$ cat src/rtl/mgt_01_div_ip.sv
// Iterative radix-2 divide/remainder unit for the RV32IM execute stage.
// Handles DIV/DIVU/REM/REMU with RISC-V M results for divide-by-zero and signed overflow.
// ops_i encoding: 0 DIV_, 1 DIVU_, 2 REM_, 3 REMU_. bit0 set = unsigned, bit1 set = remainder.
// fu_state_o encoding: 0 FREE, 1 BUSY, 2 VALID.
module mgt_01_div_ip (
  input  logic        clk_i,
  input  logic        rst_n_i,
  input  logic        clk_en_i,
  input  logic [31:0] dividend_i,
  input  logic [31:0] divisor_i,
  input  logic        is_division_i,
  input  logic [1:0]  ops_i,
  output logic [31:0] result_o,
  output logic        div_by_zero_o,
  output logic [1:0]  fu_state_o
);

  typedef enum logic [1:0] {
    FREE  = 2'd0,
    BUSY  = 2'd1,
    VALID = 2'd2
  } fu_state_e;

  fu_state_e          state_q, state_d;
  logic        [5:0]  cnt_q;
  logic        [31:0] rem_q;
  logic        [31:0] quot_q;
  logic        [31:0] dvs_q;
  logic               neg_a_q;
  logic               neg_b_q;
  logic               is_rem_q;
  logic               dbz_q;

  logic               start;
  logic               iter;
  logic               finish;
  logic               is_signed_op;
  logic               sign_a;
  logic               sign_b;
  logic        [31:0] abs_a;
  logic        [31:0] abs_b;
  logic        [32:0] shifted;
  logic signed [32:0] diff;
  logic        [31:0] q_final;
  logic        [31:0] r_final;

  // Two's-complement negate when the sign flag is set.
  function automatic logic [31:0] apply_sign(input logic [31:0] mag, input logic neg);
    apply_sign = neg ? (~mag + 32'd1) : mag;
  endfunction

  // Operand conditioning, one restoring step and final sign correction.
  always_comb begin
    is_signed_op = ~ops_i[0];
    sign_a       = is_signed_op & dividend_i[31];
    sign_b       = is_signed_op & divisor_i[31];
    abs_a        = apply_sign(dividend_i, sign_a);
    abs_b        = apply_sign(divisor_i, sign_b);
    shifted      = {rem_q, quot_q[31]};
    diff         = $signed(shifted) - $signed({1'b0, dvs_q});
    if (dbz_q) begin
      // Divisor zero: quotient all ones, remainder is the original dividend.
      q_final = 32'hFFFF_FFFF;
      r_final = apply_sign(quot_q, neg_a_q);
    end else begin
      q_final = apply_sign(quot_q, neg_a_q ^ neg_b_q);
      r_final = apply_sign(rem_q, neg_a_q);
    end
  end

  // Control qualifiers; nothing advances unless the clock enable is high.
  always_comb begin
    start  = (state_q == FREE) & is_division_i;
    iter   = (state_q == BUSY) & ~dbz_q & (cnt_q != 6'd32);
    finish = (state_q == BUSY) & (dbz_q | (cnt_q == 6'd32));
  end

  // Next-state logic.
  always_comb begin
    state_d = state_q;
    case (state_q)
      FREE:    if (is_division_i) state_d = BUSY;
      BUSY:    if (dbz_q || cnt_q == 6'd32) state_d = VALID;
      VALID:   state_d = FREE;
      default: state_d = FREE;
    endcase
  end

  // State register.
  always_ff @(posedge clk_i or negedge rst_n_i) begin
    if (!rst_n_i)      state_q <= FREE;
    else if (clk_en_i) state_q <= state_d;
  end

  // Datapath: latch operands on start, iterate in BUSY, publish on the correction edge.
  always_ff @(posedge clk_i or negedge rst_n_i) begin
    if (!rst_n_i) begin
      cnt_q         <= 6'd0;
      rem_q         <= 32'd0;
      quot_q        <= 32'd0;
      dvs_q         <= 32'd0;
      neg_a_q       <= 1'b0;
      neg_b_q       <= 1'b0;
      is_rem_q      <= 1'b0;
      dbz_q         <= 1'b0;
      result_o      <= 32'd0;
      div_by_zero_o <= 1'b0;
    end else if (clk_en_i) begin
      if (start) begin
        cnt_q    <= 6'd0;
        rem_q    <= 32'd0;
        quot_q   <= abs_a;
        dvs_q    <= abs_b;
        neg_a_q  <= sign_a;
        neg_b_q  <= sign_b;
        is_rem_q <= ops_i[1];
        dbz_q    <= (divisor_i == 32'd0);
      end
      if (iter) begin
        cnt_q <= cnt_q + 6'd1;
        if (!diff[32]) begin
          rem_q  <= diff[31:0];
          quot_q <= {quot_q[30:0], 1'b1};
        end else begin
          rem_q  <= shifted[31:0];
          quot_q <= {quot_q[30:0], 1'b0};
        end
      end
      if (finish) begin
        result_o      <= is_rem_q ? r_final : q_final;
        div_by_zero_o <= dbz_q;
      end
    end
  end

  assign fu_state_o = state_q;

endmodule

$ cat config.mk
export PLATFORM = asap7
export DESIGN_NAME = mgt_01_div_ip
export DESIGN_NICKNAME = d
export VERILOG_FILES = /design/src/rtl/mgt_01_div_ip.sv
export SDC_FILE = /design/constraint.sdc
export NUM_CORES = 1
export LEC_CHECK = 0
export BUFFER_PORTS_ARGS = -buffer_cell BUFx2_ASAP7_75t_R
export CORE_ASPECT_RATIO = 0.8
export CORE_MARGIN = 2
export CORE_UTILIZATION = 50
export CORNER = TC
export DETAILED_ROUTE_END_ITERATION = 8
export PLACE_DENSITY = 0.69
export SLEW_MARGIN = 20
export SYNTH_ARGS = -nofsm -noshare
export SYNTH_HDL_FRONTEND = slang
export SYNTH_SLANG_ARGS = --single-unit
$ cat constraint.sdc
# times in ps, capacitances in fF
create_clock -name clk_i -period 603 [get_ports clk_i]
set_clock_uncertainty 10 [all_clocks]
set_input_delay 0 -clock clk_i [delete_from_list [all_inputs] [get_ports clk_i]]
set_output_delay 0 -clock clk_i [all_outputs]
set_load 5 [all_outputs]
$ cat asap7_excerpts/config.mk
# Some lines of asap7/config.mk
# The design's config.mk overrides what is set with ?=.
export DONT_USE_CELLS          = *x1p*_ASAP7* *xp*_ASAP7*
export DONT_USE_CELLS          += SDF* ICG*
export IO_PLACER_H             ?= M4
export IO_PLACER_V             ?= M5
export MIN_ROUTING_LAYER       ?= M2
export MIN_CLK_ROUTING_LAYER   ?= M4
export MAX_ROUTING_LAYER       ?= M7
$ cat asap7_excerpts/tech.lef
# Some lines of asap7/lef/asap7_tech_1x_201209.lef
LAYER M2
  TYPE ROUTING ;
  DIRECTION HORIZONTAL ;
  WIDTH 0.018 ;
  PITCH 0.045 0.036 ;
END M2
LAYER M3
  TYPE ROUTING ;
  DIRECTION VERTICAL ;
  PITCH 0.036 ;
  WIDTH 0.018 ;
END M3
LAYER M4
  TYPE ROUTING ;
  DIRECTION HORIZONTAL ;
  PITCH 0.048 ;
  WIDTH 0.024 ;
END M4
LAYER M5
  TYPE ROUTING ;
  DIRECTION VERTICAL ;
  PITCH 0.048 ;
  WIDTH 0.024 ;
END M5
LAYER M6
  TYPE ROUTING ;
  DIRECTION HORIZONTAL ;
  PITCH 0.064 ;
  WIDTH 0.032 ;
END M6
LAYER M7
  TYPE ROUTING ;
  DIRECTION VERTICAL ;
  PITCH 0.064 ;
  WIDTH 0.032 ;
  TYPE ROUTING ;
  DIRECTION VERTICAL ;
END M7
# Some lines of asap7/lef/asap7sc7p5t_28_R_1x_220121a.lef
SITE asap7sc7p5t
  CLASS CORE ;
  SIZE 0.054 BY 0.270 ;
END asap7sc7p5t
$ cat asap7_excerpts/setRC.tcl
# Some lines of asap7/setRC.tcl
# Resistance in kohm and capacitance in fF, per um of wire. Final timing uses extracted values instead.
set_layer_rc -layer M2 -resistance 4.62311E-02 -capacitance 1.84542E-01
set_layer_rc -layer M3 -resistance 3.63251E-02 -capacitance 1.53955E-01
set_layer_rc -layer M4 -resistance 2.03083E-02 -capacitance 1.89434E-01
set_layer_rc -layer M5 -resistance 1.93005E-02 -capacitance 1.71593E-01
set_layer_rc -layer M6 -resistance 1.18619E-02 -capacitance 1.76146E-01
set_layer_rc -layer M7 -resistance 1.25311E-02 -capacitance 1.47030E-01
set_wire_rc -signal -resistance 3.23151E-02 -capacitance 1.73323E-01
set_wire_rc -clock -resistance 5.13971E-02 -capacitance 1.44549E-01
$ cat asap7_excerpts/cells.lib
/* Excerpt of the cell library that the flow read, with its values unchanged. Cells: for some kinds
   of gate, the type with the most instances after synthesis. Some cells of the worst setup path
   after layout are included. Delay tables are given for some arcs of that path, cut to the rows and
   columns near its slews and loads. Of an arc's conditions, only those that set its delay on the
   path are kept. The other tables are samples, cut to their first index points. Units and nominal
   conditions, the same in each file, are given once. Other cells, attributes and tables are
   omitted. */
/* asap7/lib/NLDM/asap7sc7p5t_AO_RVT_TT_nldm_211120.lib.gz */
library (asap7sc7p5t_AO_RVT_TT_nldm_211120) {
  delay_model : table_lookup;
  capacitive_load_unit (1,ff);
  leakage_power_unit : "1pW";
  time_unit : "1ps";
  voltage_unit : "1V";
  nom_temperature : 25;
  nom_voltage : 0.7;
  operating_conditions (PVT_0P7V_25C) {
    process : 1;
    temperature : 25;
    voltage : 0.7;
  }
  cell (AO21x1_ASAP7_75t_R) {
    area : 0.08748;
    leakage_power () {
      value : 121.333;
    }
    pin (Y) {
      direction : output;
      function : "(A1 * A2) + (B)";
    }
    pin (A1) {
      direction : input;
      capacitance : 0.556025;
    }
    pin (A2) {
      direction : input;
      capacitance : 0.57002;
    }
    pin (B) {
      direction : input;
      capacitance : 0.570737;
    }
  }
}
/* asap7/lib/NLDM/asap7sc7p5t_INVBUF_RVT_TT_nldm_220122.lib.gz */
library (asap7sc7p5t_INVBUF_RVT_TT_nldm_211120) {
  cell (INVx1_ASAP7_75t_R) {
    area : 0.04374;
    leakage_power () {
      value : 51.1588;
    }
    pin (Y) {
      direction : output;
      function : "!A";
    }
    pin (A) {
      direction : input;
      capacitance : 0.619928;
    }
  }
}
/* asap7/lib/NLDM/asap7sc7p5t_SEQ_RVT_TT_nldm_220123.lib */
library (asap7sc7p5t_SEQ_RVT_TT_nldm_220123) {
  lu_table_template (delay_template_7x7) {
    variable_1 : input_net_transition;
    variable_2 : total_output_net_capacitance;
  }
  power_lut_template (passive_power_template_7x1) {
    variable_1 : input_transition_time;
  }
  cell (DFFASRHQNx1_ASAP7_75t_R) {
    area : 0.37908;
    leakage_power () {
      value : 288.555;
    }
    pin (QN) {
      direction : output;
      function : "IQN";
      timing () {
        related_pin : "CLK";
        timing_sense : non_unate;
        timing_type : rising_edge;
        cell_rise (delay_template_7x7) {
          index_1 ("10, 20");
          index_2 ("2.88, 5.76, 11.52");
          values ( \
            "66.7304, 80.8384, 105.117", \
            "70.0939, 84.197, 108.496" \
          );
        }
      }
    }
    pin (CLK) {
      direction : input;
      capacitance : 0.462899;
      internal_power () {
        when : "(!D * !RESETN * !SETN * !QN)";
        rise_power (passive_power_template_7x1) {
          index_1 ("5, 10, 20");
          values ( \
            "0.267014, 0.264108, 0.259228" \
          );
        }
      }
    }
    pin (D) {
      direction : input;
      capacitance : 0.561679;
    }
    pin (RESETN) {
      direction : input;
      capacitance : 0.73979;
    }
    pin (SETN) {
      direction : input;
      capacitance : 1.07945;
    }
    ff (IQN,IQNN) {
      clear : "!SETN";
      clocked_on : "CLK";
      next_state : "!D";
      preset : "!RESETN";
    }
  }
}
/* asap7/lib/NLDM/asap7sc7p5t_SIMPLE_RVT_TT_nldm_211120.lib.gz */
library (asap7sc7p5t_SIMPLE_RVT_TT_nldm_211120) {
  lu_table_template (delay_template_7x7_x1) {
    variable_1 : input_net_transition;
    variable_2 : total_output_net_capacitance;
  }
  power_lut_template (power_template_7x7_x1) {
    variable_1 : input_transition_time;
    variable_2 : total_output_net_capacitance;
  }
  cell (MAJx2_ASAP7_75t_R) {
    area : 0.13122;
    pin (Y) {
      direction : output;
      function : "(A * B) + (A * C) + (B * C)";
      timing () {
        related_pin : "C";
        timing_sense : positive_unate;
        timing_type : combinational;
        when : "(!A * B)";
        cell_fall (delay_template_7x7_x1) {
          index_1 ("10, 20, 40");
          index_2 ("1.44, 2.88, 5.76, 11.52");
          values ( \
            "28.7274, 32.2831, 38.1369, 48.3379", \
            "31.6061, 35.1627, 41.0159, 51.2183", \
            "36.8218, 40.3671, 46.2383, 56.4334" \
          );
        }
      }
    }
    pin (A) {
      direction : input;
      capacitance : 0.597618;
    }
    pin (B) {
      direction : input;
      capacitance : 1.12771;
    }
    pin (C) {
      direction : input;
      capacitance : 0.95901;
    }
  }
  cell (NAND2x1_ASAP7_75t_R) {
    area : 0.08748;
    pin (Y) {
      direction : output;
      function : "(!A) + (!B)";
      timing () {
        related_pin : "A";
        timing_sense : negative_unate;
        timing_type : combinational;
        cell_rise (delay_template_7x7_x1) {
          index_1 ("20, 40");
          index_2 ("1.44, 2.88, 5.76");
          values ( \
            "18.7545, 24.5881, 36.0576", \
            "25.3203, 32.1452, 43.7216" \
          );
        }
      }
    }
    pin (A) {
      direction : input;
      capacitance : 0.990183;
    }
    pin (B) {
      direction : input;
      capacitance : 0.990331;
    }
  }
  cell (NOR2x1_ASAP7_75t_R) {
    area : 0.08748;
    pin (Y) {
      direction : output;
      function : "(!A * !B)";
      timing () {
        related_pin : "B";
        timing_sense : negative_unate;
        timing_type : combinational;
        cell_fall (delay_template_7x7_x1) {
          index_1 ("40, 80");
          index_2 ("5.76, 11.52, 23.04");
          values ( \
            "36.3938, 55.0684, 92.5107", \
            "48.7026, 69.7167, 107.044" \
          );
        }
      }
    }
    pin (A) {
      direction : input;
      capacitance : 1.00136;
    }
    pin (B) {
      direction : input;
      capacitance : 1.01718;
    }
  }
  cell (OR3x1_ASAP7_75t_R) {
    area : 0.08748;
    pin (Y) {
      direction : output;
      function : "(A) + (B) + (C)";
      timing () {
        related_pin : "C";
        timing_sense : positive_unate;
        timing_type : combinational;
        cell_fall (delay_template_7x7_x1) {
          index_1 ("10, 20, 40");
          index_2 ("0.72, 1.44, 2.88");
          values ( \
            "29.074, 32.6708, 38.621", \
            "31.1625, 34.7543, 40.6799", \
            "34.8504, 38.4776, 44.4442" \
          );
        }
      }
    }
    pin (A) {
      direction : input;
      capacitance : 0.591509;
    }
    pin (B) {
      direction : input;
      capacitance : 0.553062;
    }
    pin (C) {
      direction : input;
      capacitance : 0.553348;
    }
  }
  cell (XNOR2x2_ASAP7_75t_R) {
    area : 0.16038;
    leakage_power () {
      value : 236.537;
    }
    pin (Y) {
      direction : output;
      function : "(A * B) + (!A * !B)";
      internal_power () {
        related_pin : "B";
        when : "!A";
        rise_power (power_template_7x7_x1) {
          index_1 ("5, 10, 20");
          index_2 ("1.44, 2.88");
          values ( \
            "0.489691, 0.497529", \
            "0.485732, 0.493245", \
            "0.479902, 0.487415" \
          );
        }
      }
    }
    pin (A) {
      direction : input;
      capacitance : 0.972655;
    }
    pin (B) {
      direction : input;
      capacitance : 0.940348;
    }
  }
}
# Use of the excerpt's cells after synthesis
[synth_cell_usage] cell="AO21x1" count=200 area_um2=17.496
[synth_cell_usage] cell="XNOR2x2" count=162 area_um2=25.982
[synth_cell_usage] cell="DFFASRHQNx1" count=141 area_um2=53.450
[synth_cell_usage] cell="INVx1" count=113 area_um2=4.943
[synth_cell_usage] cell="NAND2x1" count=60 area_um2=5.249
[synth_cell_usage] cell="OR3x1" count=50 area_um2=4.374
[synth_cell_usage] cell="NOR2x1" count=36 area_um2=3.149
[synth_cell_usage] cell="MAJx2" count=20 area_um2=2.624
[synth_cell_usage] cell="types not in the excerpt (29)" count=638 area_um2=67.345
[synth_cell_usage] cell="all cells" count=1420 area_um2=184.612

# Slew, load and delay along the final worst setup path
# With extracted wires. A load is pins plus wire; the timer also models wire resistance, so a delay can differ from the table's value at that load.
[layout_launch] path_type="reg-to-reg" launch_clk_at_ps=79.5
[layout_path_arcs] cell="DFFASRHQNx1" arc="CLK to QN" edges="rise to rise" wire_delay_in_ps=0.0 input_slew_ps=12.7 fanout=6 load_fF=4.38 cell_delay_ps=74.6
[layout_path_arcs] cell="INVx1" arc="A to Y" edges="rise to fall" wire_delay_in_ps=0.2 input_slew_ps=54.1 fanout=5 load_fF=5.52 cell_delay_ps=38.1
[layout_path_arcs] cell="FAx1" arc="A to CON" edges="fall to rise" wire_delay_in_ps=0.3 input_slew_ps=48.8 fanout=2 load_fF=1.71 cell_delay_ps=39.2
[layout_path_arcs] cell="INVx1" arc="A to Y" edges="rise to fall" wire_delay_in_ps=0.1 input_slew_ps=56.1 fanout=1 load_fF=1.00 cell_delay_ps=17.0
[layout_path_arcs] cell="MAJx2" arc="C to Y" edges="fall to fall" wire_delay_in_ps=0.1 input_slew_ps=19.0 fanout=1 load_fF=1.11 cell_delay_ps=30.5
[layout_path_arcs] cell="MAJx2" arc="C to Y" edges="fall to fall" wire_delay_in_ps=0.1 input_slew_ps=11.7 fanout=4 load_fF=3.03 cell_delay_ps=33.0
[layout_path_arcs] cell="AO21x1" arc="A1 to Y" edges="fall to fall" wire_delay_in_ps=0.2 input_slew_ps=18.8 fanout=3 load_fF=2.35 cell_delay_ps=30.3
[layout_path_arcs] cell="AO21x1" arc="A1 to Y" edges="fall to fall" wire_delay_in_ps=0.2 input_slew_ps=21.1 fanout=3 load_fF=3.46 cell_delay_ps=34.6
[layout_path_arcs] cell="NAND2x1" arc="A to Y" edges="fall to rise" wire_delay_in_ps=0.8 input_slew_ps=29.3 fanout=2 load_fF=1.77 cell_delay_ps=23.2
[layout_path_arcs] cell="AND3x1" arc="B to Y" edges="rise to rise" wire_delay_in_ps=0.1 input_slew_ps=25.9 fanout=10 load_fF=7.52 cell_delay_ps=56.0
[layout_path_arcs] cell="NOR2x1" arc="B to Y" edges="rise to fall" wire_delay_in_ps=0.9 input_slew_ps=73.9 fanout=17 load_fF=15.29 cell_delay_ps=75.6
[layout_path_arcs] cell="AO32x1" arc="A3 to Y" edges="fall to fall" wire_delay_in_ps=8.9 input_slew_ps=126.9 fanout=1 load_fF=0.60 cell_delay_ps=54.0
[layout_path_arcs] cell="OR3x1" arc="C to Y" edges="fall to fall" wire_delay_in_ps=0.0 input_slew_ps=14.6 fanout=1 load_fF=0.60 cell_delay_ps=29.4
[layout_capture] t_arrival_ps=626.8 required_time_ps=663.1 slack_ps=36.3

==> flow_summary.json <==
{
  "fill_cells": 1959,
  "die_width_um": 25.5,
  "synth_area_per_cell_um2": 0.130,
  "worst_ep_arrival_time_ps": 627,
  "cts-root-buf": "BUFx8",
  "reg2reg_from": "rem_q[0]",
  "final_common_cell": "BUFx2",
  "die-area_um2": 540,
  "routabilityCongestion": 0.601,
  "gr-total-overflow": 0,
  "period_minus_slack_ps": 567,
  "holdCritPathClass": "input pin to register",
  "yosys_most_used_dff": "DFFASRHQNx1",
  "startpoint_type": "register",
  "rsz0062_at_grt": "false",
  "cp_max_fo": 17,
  "drtIter0Drc": 308,
  "vias": 15201,
  "wl_per_cell_um": 2.45,
  "r2r-end": "rem_q[29]",
  "cts-hold-fix-buffers": 204,
  "hold_viol_final": 0,
  "syn_area_um2": 185,
  "synthArstFlopShare": 1.00,
  "cts_inserted_buffers": 17,
  "worstMarginPinSlew_ps": 231,
  "fmax_mhz": 1760,
  "vias_per_cell": 7.83,
  "outcome": "finished clean",
  "fp.coreArea_um2": 364,
  "ys_types": 37,
  "grt_pass1_wl_um": 7280,
  "netlist_instances": 1420,
  "ff2ff_setup_slack_ps": 36,
  "io_pins": 105,
  "final.setup.tns_ps": 0,
  "hold_ws_ps": 0.906,
  "ys_seq_area_frac": 0.290,
  "crit_chain": "INVx1 -> FAx1 -> INVx1 -> MAJx2 -> MAJx2 -> AO21x1 -> AO21x1 -> NAND2x1 -> AND3x1 -> NOR2x1 -> AO32x1 -> OR3x1",
  "drt-total-wl_um": 4750,
  "cts_tree": "built",
  "crit_type": "register to register",
  "drt_pass1_iterations": 4,
  "drt.antenna.violating_nets": 0,
  "worstSetupEndpointType": "register",
  "power.leakage_uw": 0.168,
  "required_ps": 663,
  "critPathCapture": "rem_q[29]",
  "drcViolationCount": 0,
  "synth_seq_cells": 141,
  "clk_pin_slew_ps": 15,
  "fin_nets": 1874,
  "rows": 63,
  "cts_max_level": 4,
  "port_buffers": 104,
  "slew_violations": 0,
  "cts.sinks": 141,
  "grt_pass1_vias": 13491,
  "cp.buffers_inverters": 2,
  "p_per_area_nw_per_um2": 12400,
  "critical_path.top_delay_family": "simple AND/OR/NAND/NOR gates",
  "startpoint": "rem_q[0]",
  "max-clock-path-buffers": 2,
  "layout_common_cells": "BUFx2 (308), AO21x1 (200), XNOR2x2 (162)",
  "drv_cap": 0,
  "antenna-diode-count": 0,
  "synthToLayoutAreaGrowth_pct": 18.3,
  "slew_headroom": 0.278,
  "cts_setup_buffers": 0,
  "die_h_um": 21.2,
  "reg2regPathDepth": 12,
  "cts_resized": 0,
  "setup_viol": 0,
  "crit_cells": 12,
  "cp_slowest_cell": "NOR2x1",
  "hpwl_um": 3400,
  "grt_max_degree": 98,
  "irDropWorstVdd_mv": 6.57,
  "min_period_over_period": 0.940,
  "drive_above_1_share": 0.461,
  "grt_usage": 0.104,
  "synth_warnings": 1,
  "start_util": 0.508,
  "critical_path.max_stage_delay_ps": 76,
  "clock_latency_ps": 81
}
stage by stage:
step / instances / total power [uW] / setup WS (ps) / instance area [um2] / utilization
finish: 1941 / 2700 / 36.3 / 218 / 0.600
detailed placement: 1702 / 2290 / 48.8 / 196 / 0.539
global route: 1941 / 2790 / 11.9 / 218 / 0.600
global placement: 1702 / 2270 / 56.1 / 196 / 0.539
floorplan: 1560 / 2100 / 95.9 / 191 / -
CTS: 1937 / 2690 / 45.1 / 218 / 0.599
flip-flops by register name (all words and copies together) (netlist names):
signal / cells
fu_state_o: 2
neg_a_q: 1
dbz_q: 1
rem_q: 32
result_o: 32
cnt_q: 6
neg_b_q: 1
dvs_q: 32
div_by_zero_o: 1
quot_q: 32
is_rem_q: 1
layout make-up:
type                       count  area, um2  area share
inverter                     113       4.94      0.0226
multi-input combinational   1062        119       0.543
clock buffer                  23       6.34      0.0290
sequential                   141       53.5       0.245
tap                          126       3.67      0.0168
tie                          141       6.17      0.0282
clock inverter                 8      0.656     0.00300
timing repair buffer         327       24.5       0.112
per-layer routing:
metal / part of all wire / wire length, um / GRT usage
M2: 0.38 / 1810 / 0.261
M3: 0.46 / 2190 / 0.195
M4: 0.14 / 654 / 0.0346
M5: 0.020 / 96 / 0.0181
M6: 0 / 0 / 0
M7: 0 / 0 / 0
tightest hold or removal path: cells and delay by family:
family          cells  cell delay, ps
xor+xnor            1              28
buf+inv             2              30
compound gates      2              48
worst min-delay path by stage:
stage | slack [ps] | from | to | cells past startpoint
finish | 0.9 | dividend_i[12] | quot_q[12] | 5
global route | 2 | dividend_i[6] | quot_q[6] | 5
CTS | 0.08 | dividend_i[10] | quot_q[10] | 5
detailed placement | 13 | rst_n_i | result_o[8] | 1
global placement | 12 | rst_n_i | result_o[8] | 1
floorplan | -31 | rst_n_i | cnt_q[0] | 0
Yosys cell counts (2+ instances only):
cell,number,area (um2)
AND2x2,76,6.65
AND3x1,63,5.51
AND4x1,20,2.04
AND5x1,8,0.933
AO211x2,2,0.467
AO21x1,200,17.5
AO221x1,22,3.21
AO22x1,8,1.05
AO32x1,36,4.20
AOI211x1,4,0.700
AOI21x1,22,2.57
AOI221x1,2,0.408
AOI22x1,2,0.292
BUFx2,101,7.36
BUFx3,2,0.175
DFFASRHQNx1,141,53.5
INVx1,113,4.94
MAJx2,20,2.62
NAND2x1,60,5.25
NOR2x1,36,3.15
OA211x2,50,5.83
OA21x2,96,9.80
OAI21x1,28,3.27
OAI22x1,3,0.437
OR2x2,22,1.92
OR3x1,50,4.37
OR4x1,9,0.919
OR5x1,8,0.933
XNOR2x2,162,26.0
XOR2x2,47,7.54
cells by family (layout without fill, tap and decap cells):
group | after synthesis | in the layout | synth area share
AOI/OAI and AO/OA | 479 | 479 | 0.273
xor gates and xnor gates | 209 | 209 | 0.182
adders and majority gates | 21 | 21 | 0.0153
buffers and inverters | 216 | 471 | 0.0676
DFF | 141 | 141 | 0.290
other | 1 | 141 | 0.000237
and+or+nand+nor | 353 | 353 | 0.172
where the power goes:
part	internal, uW	switching (uW)
Clock	226	133
Sequential	446	190
Combinational	942	763
(Power assumes the default switching activity.)
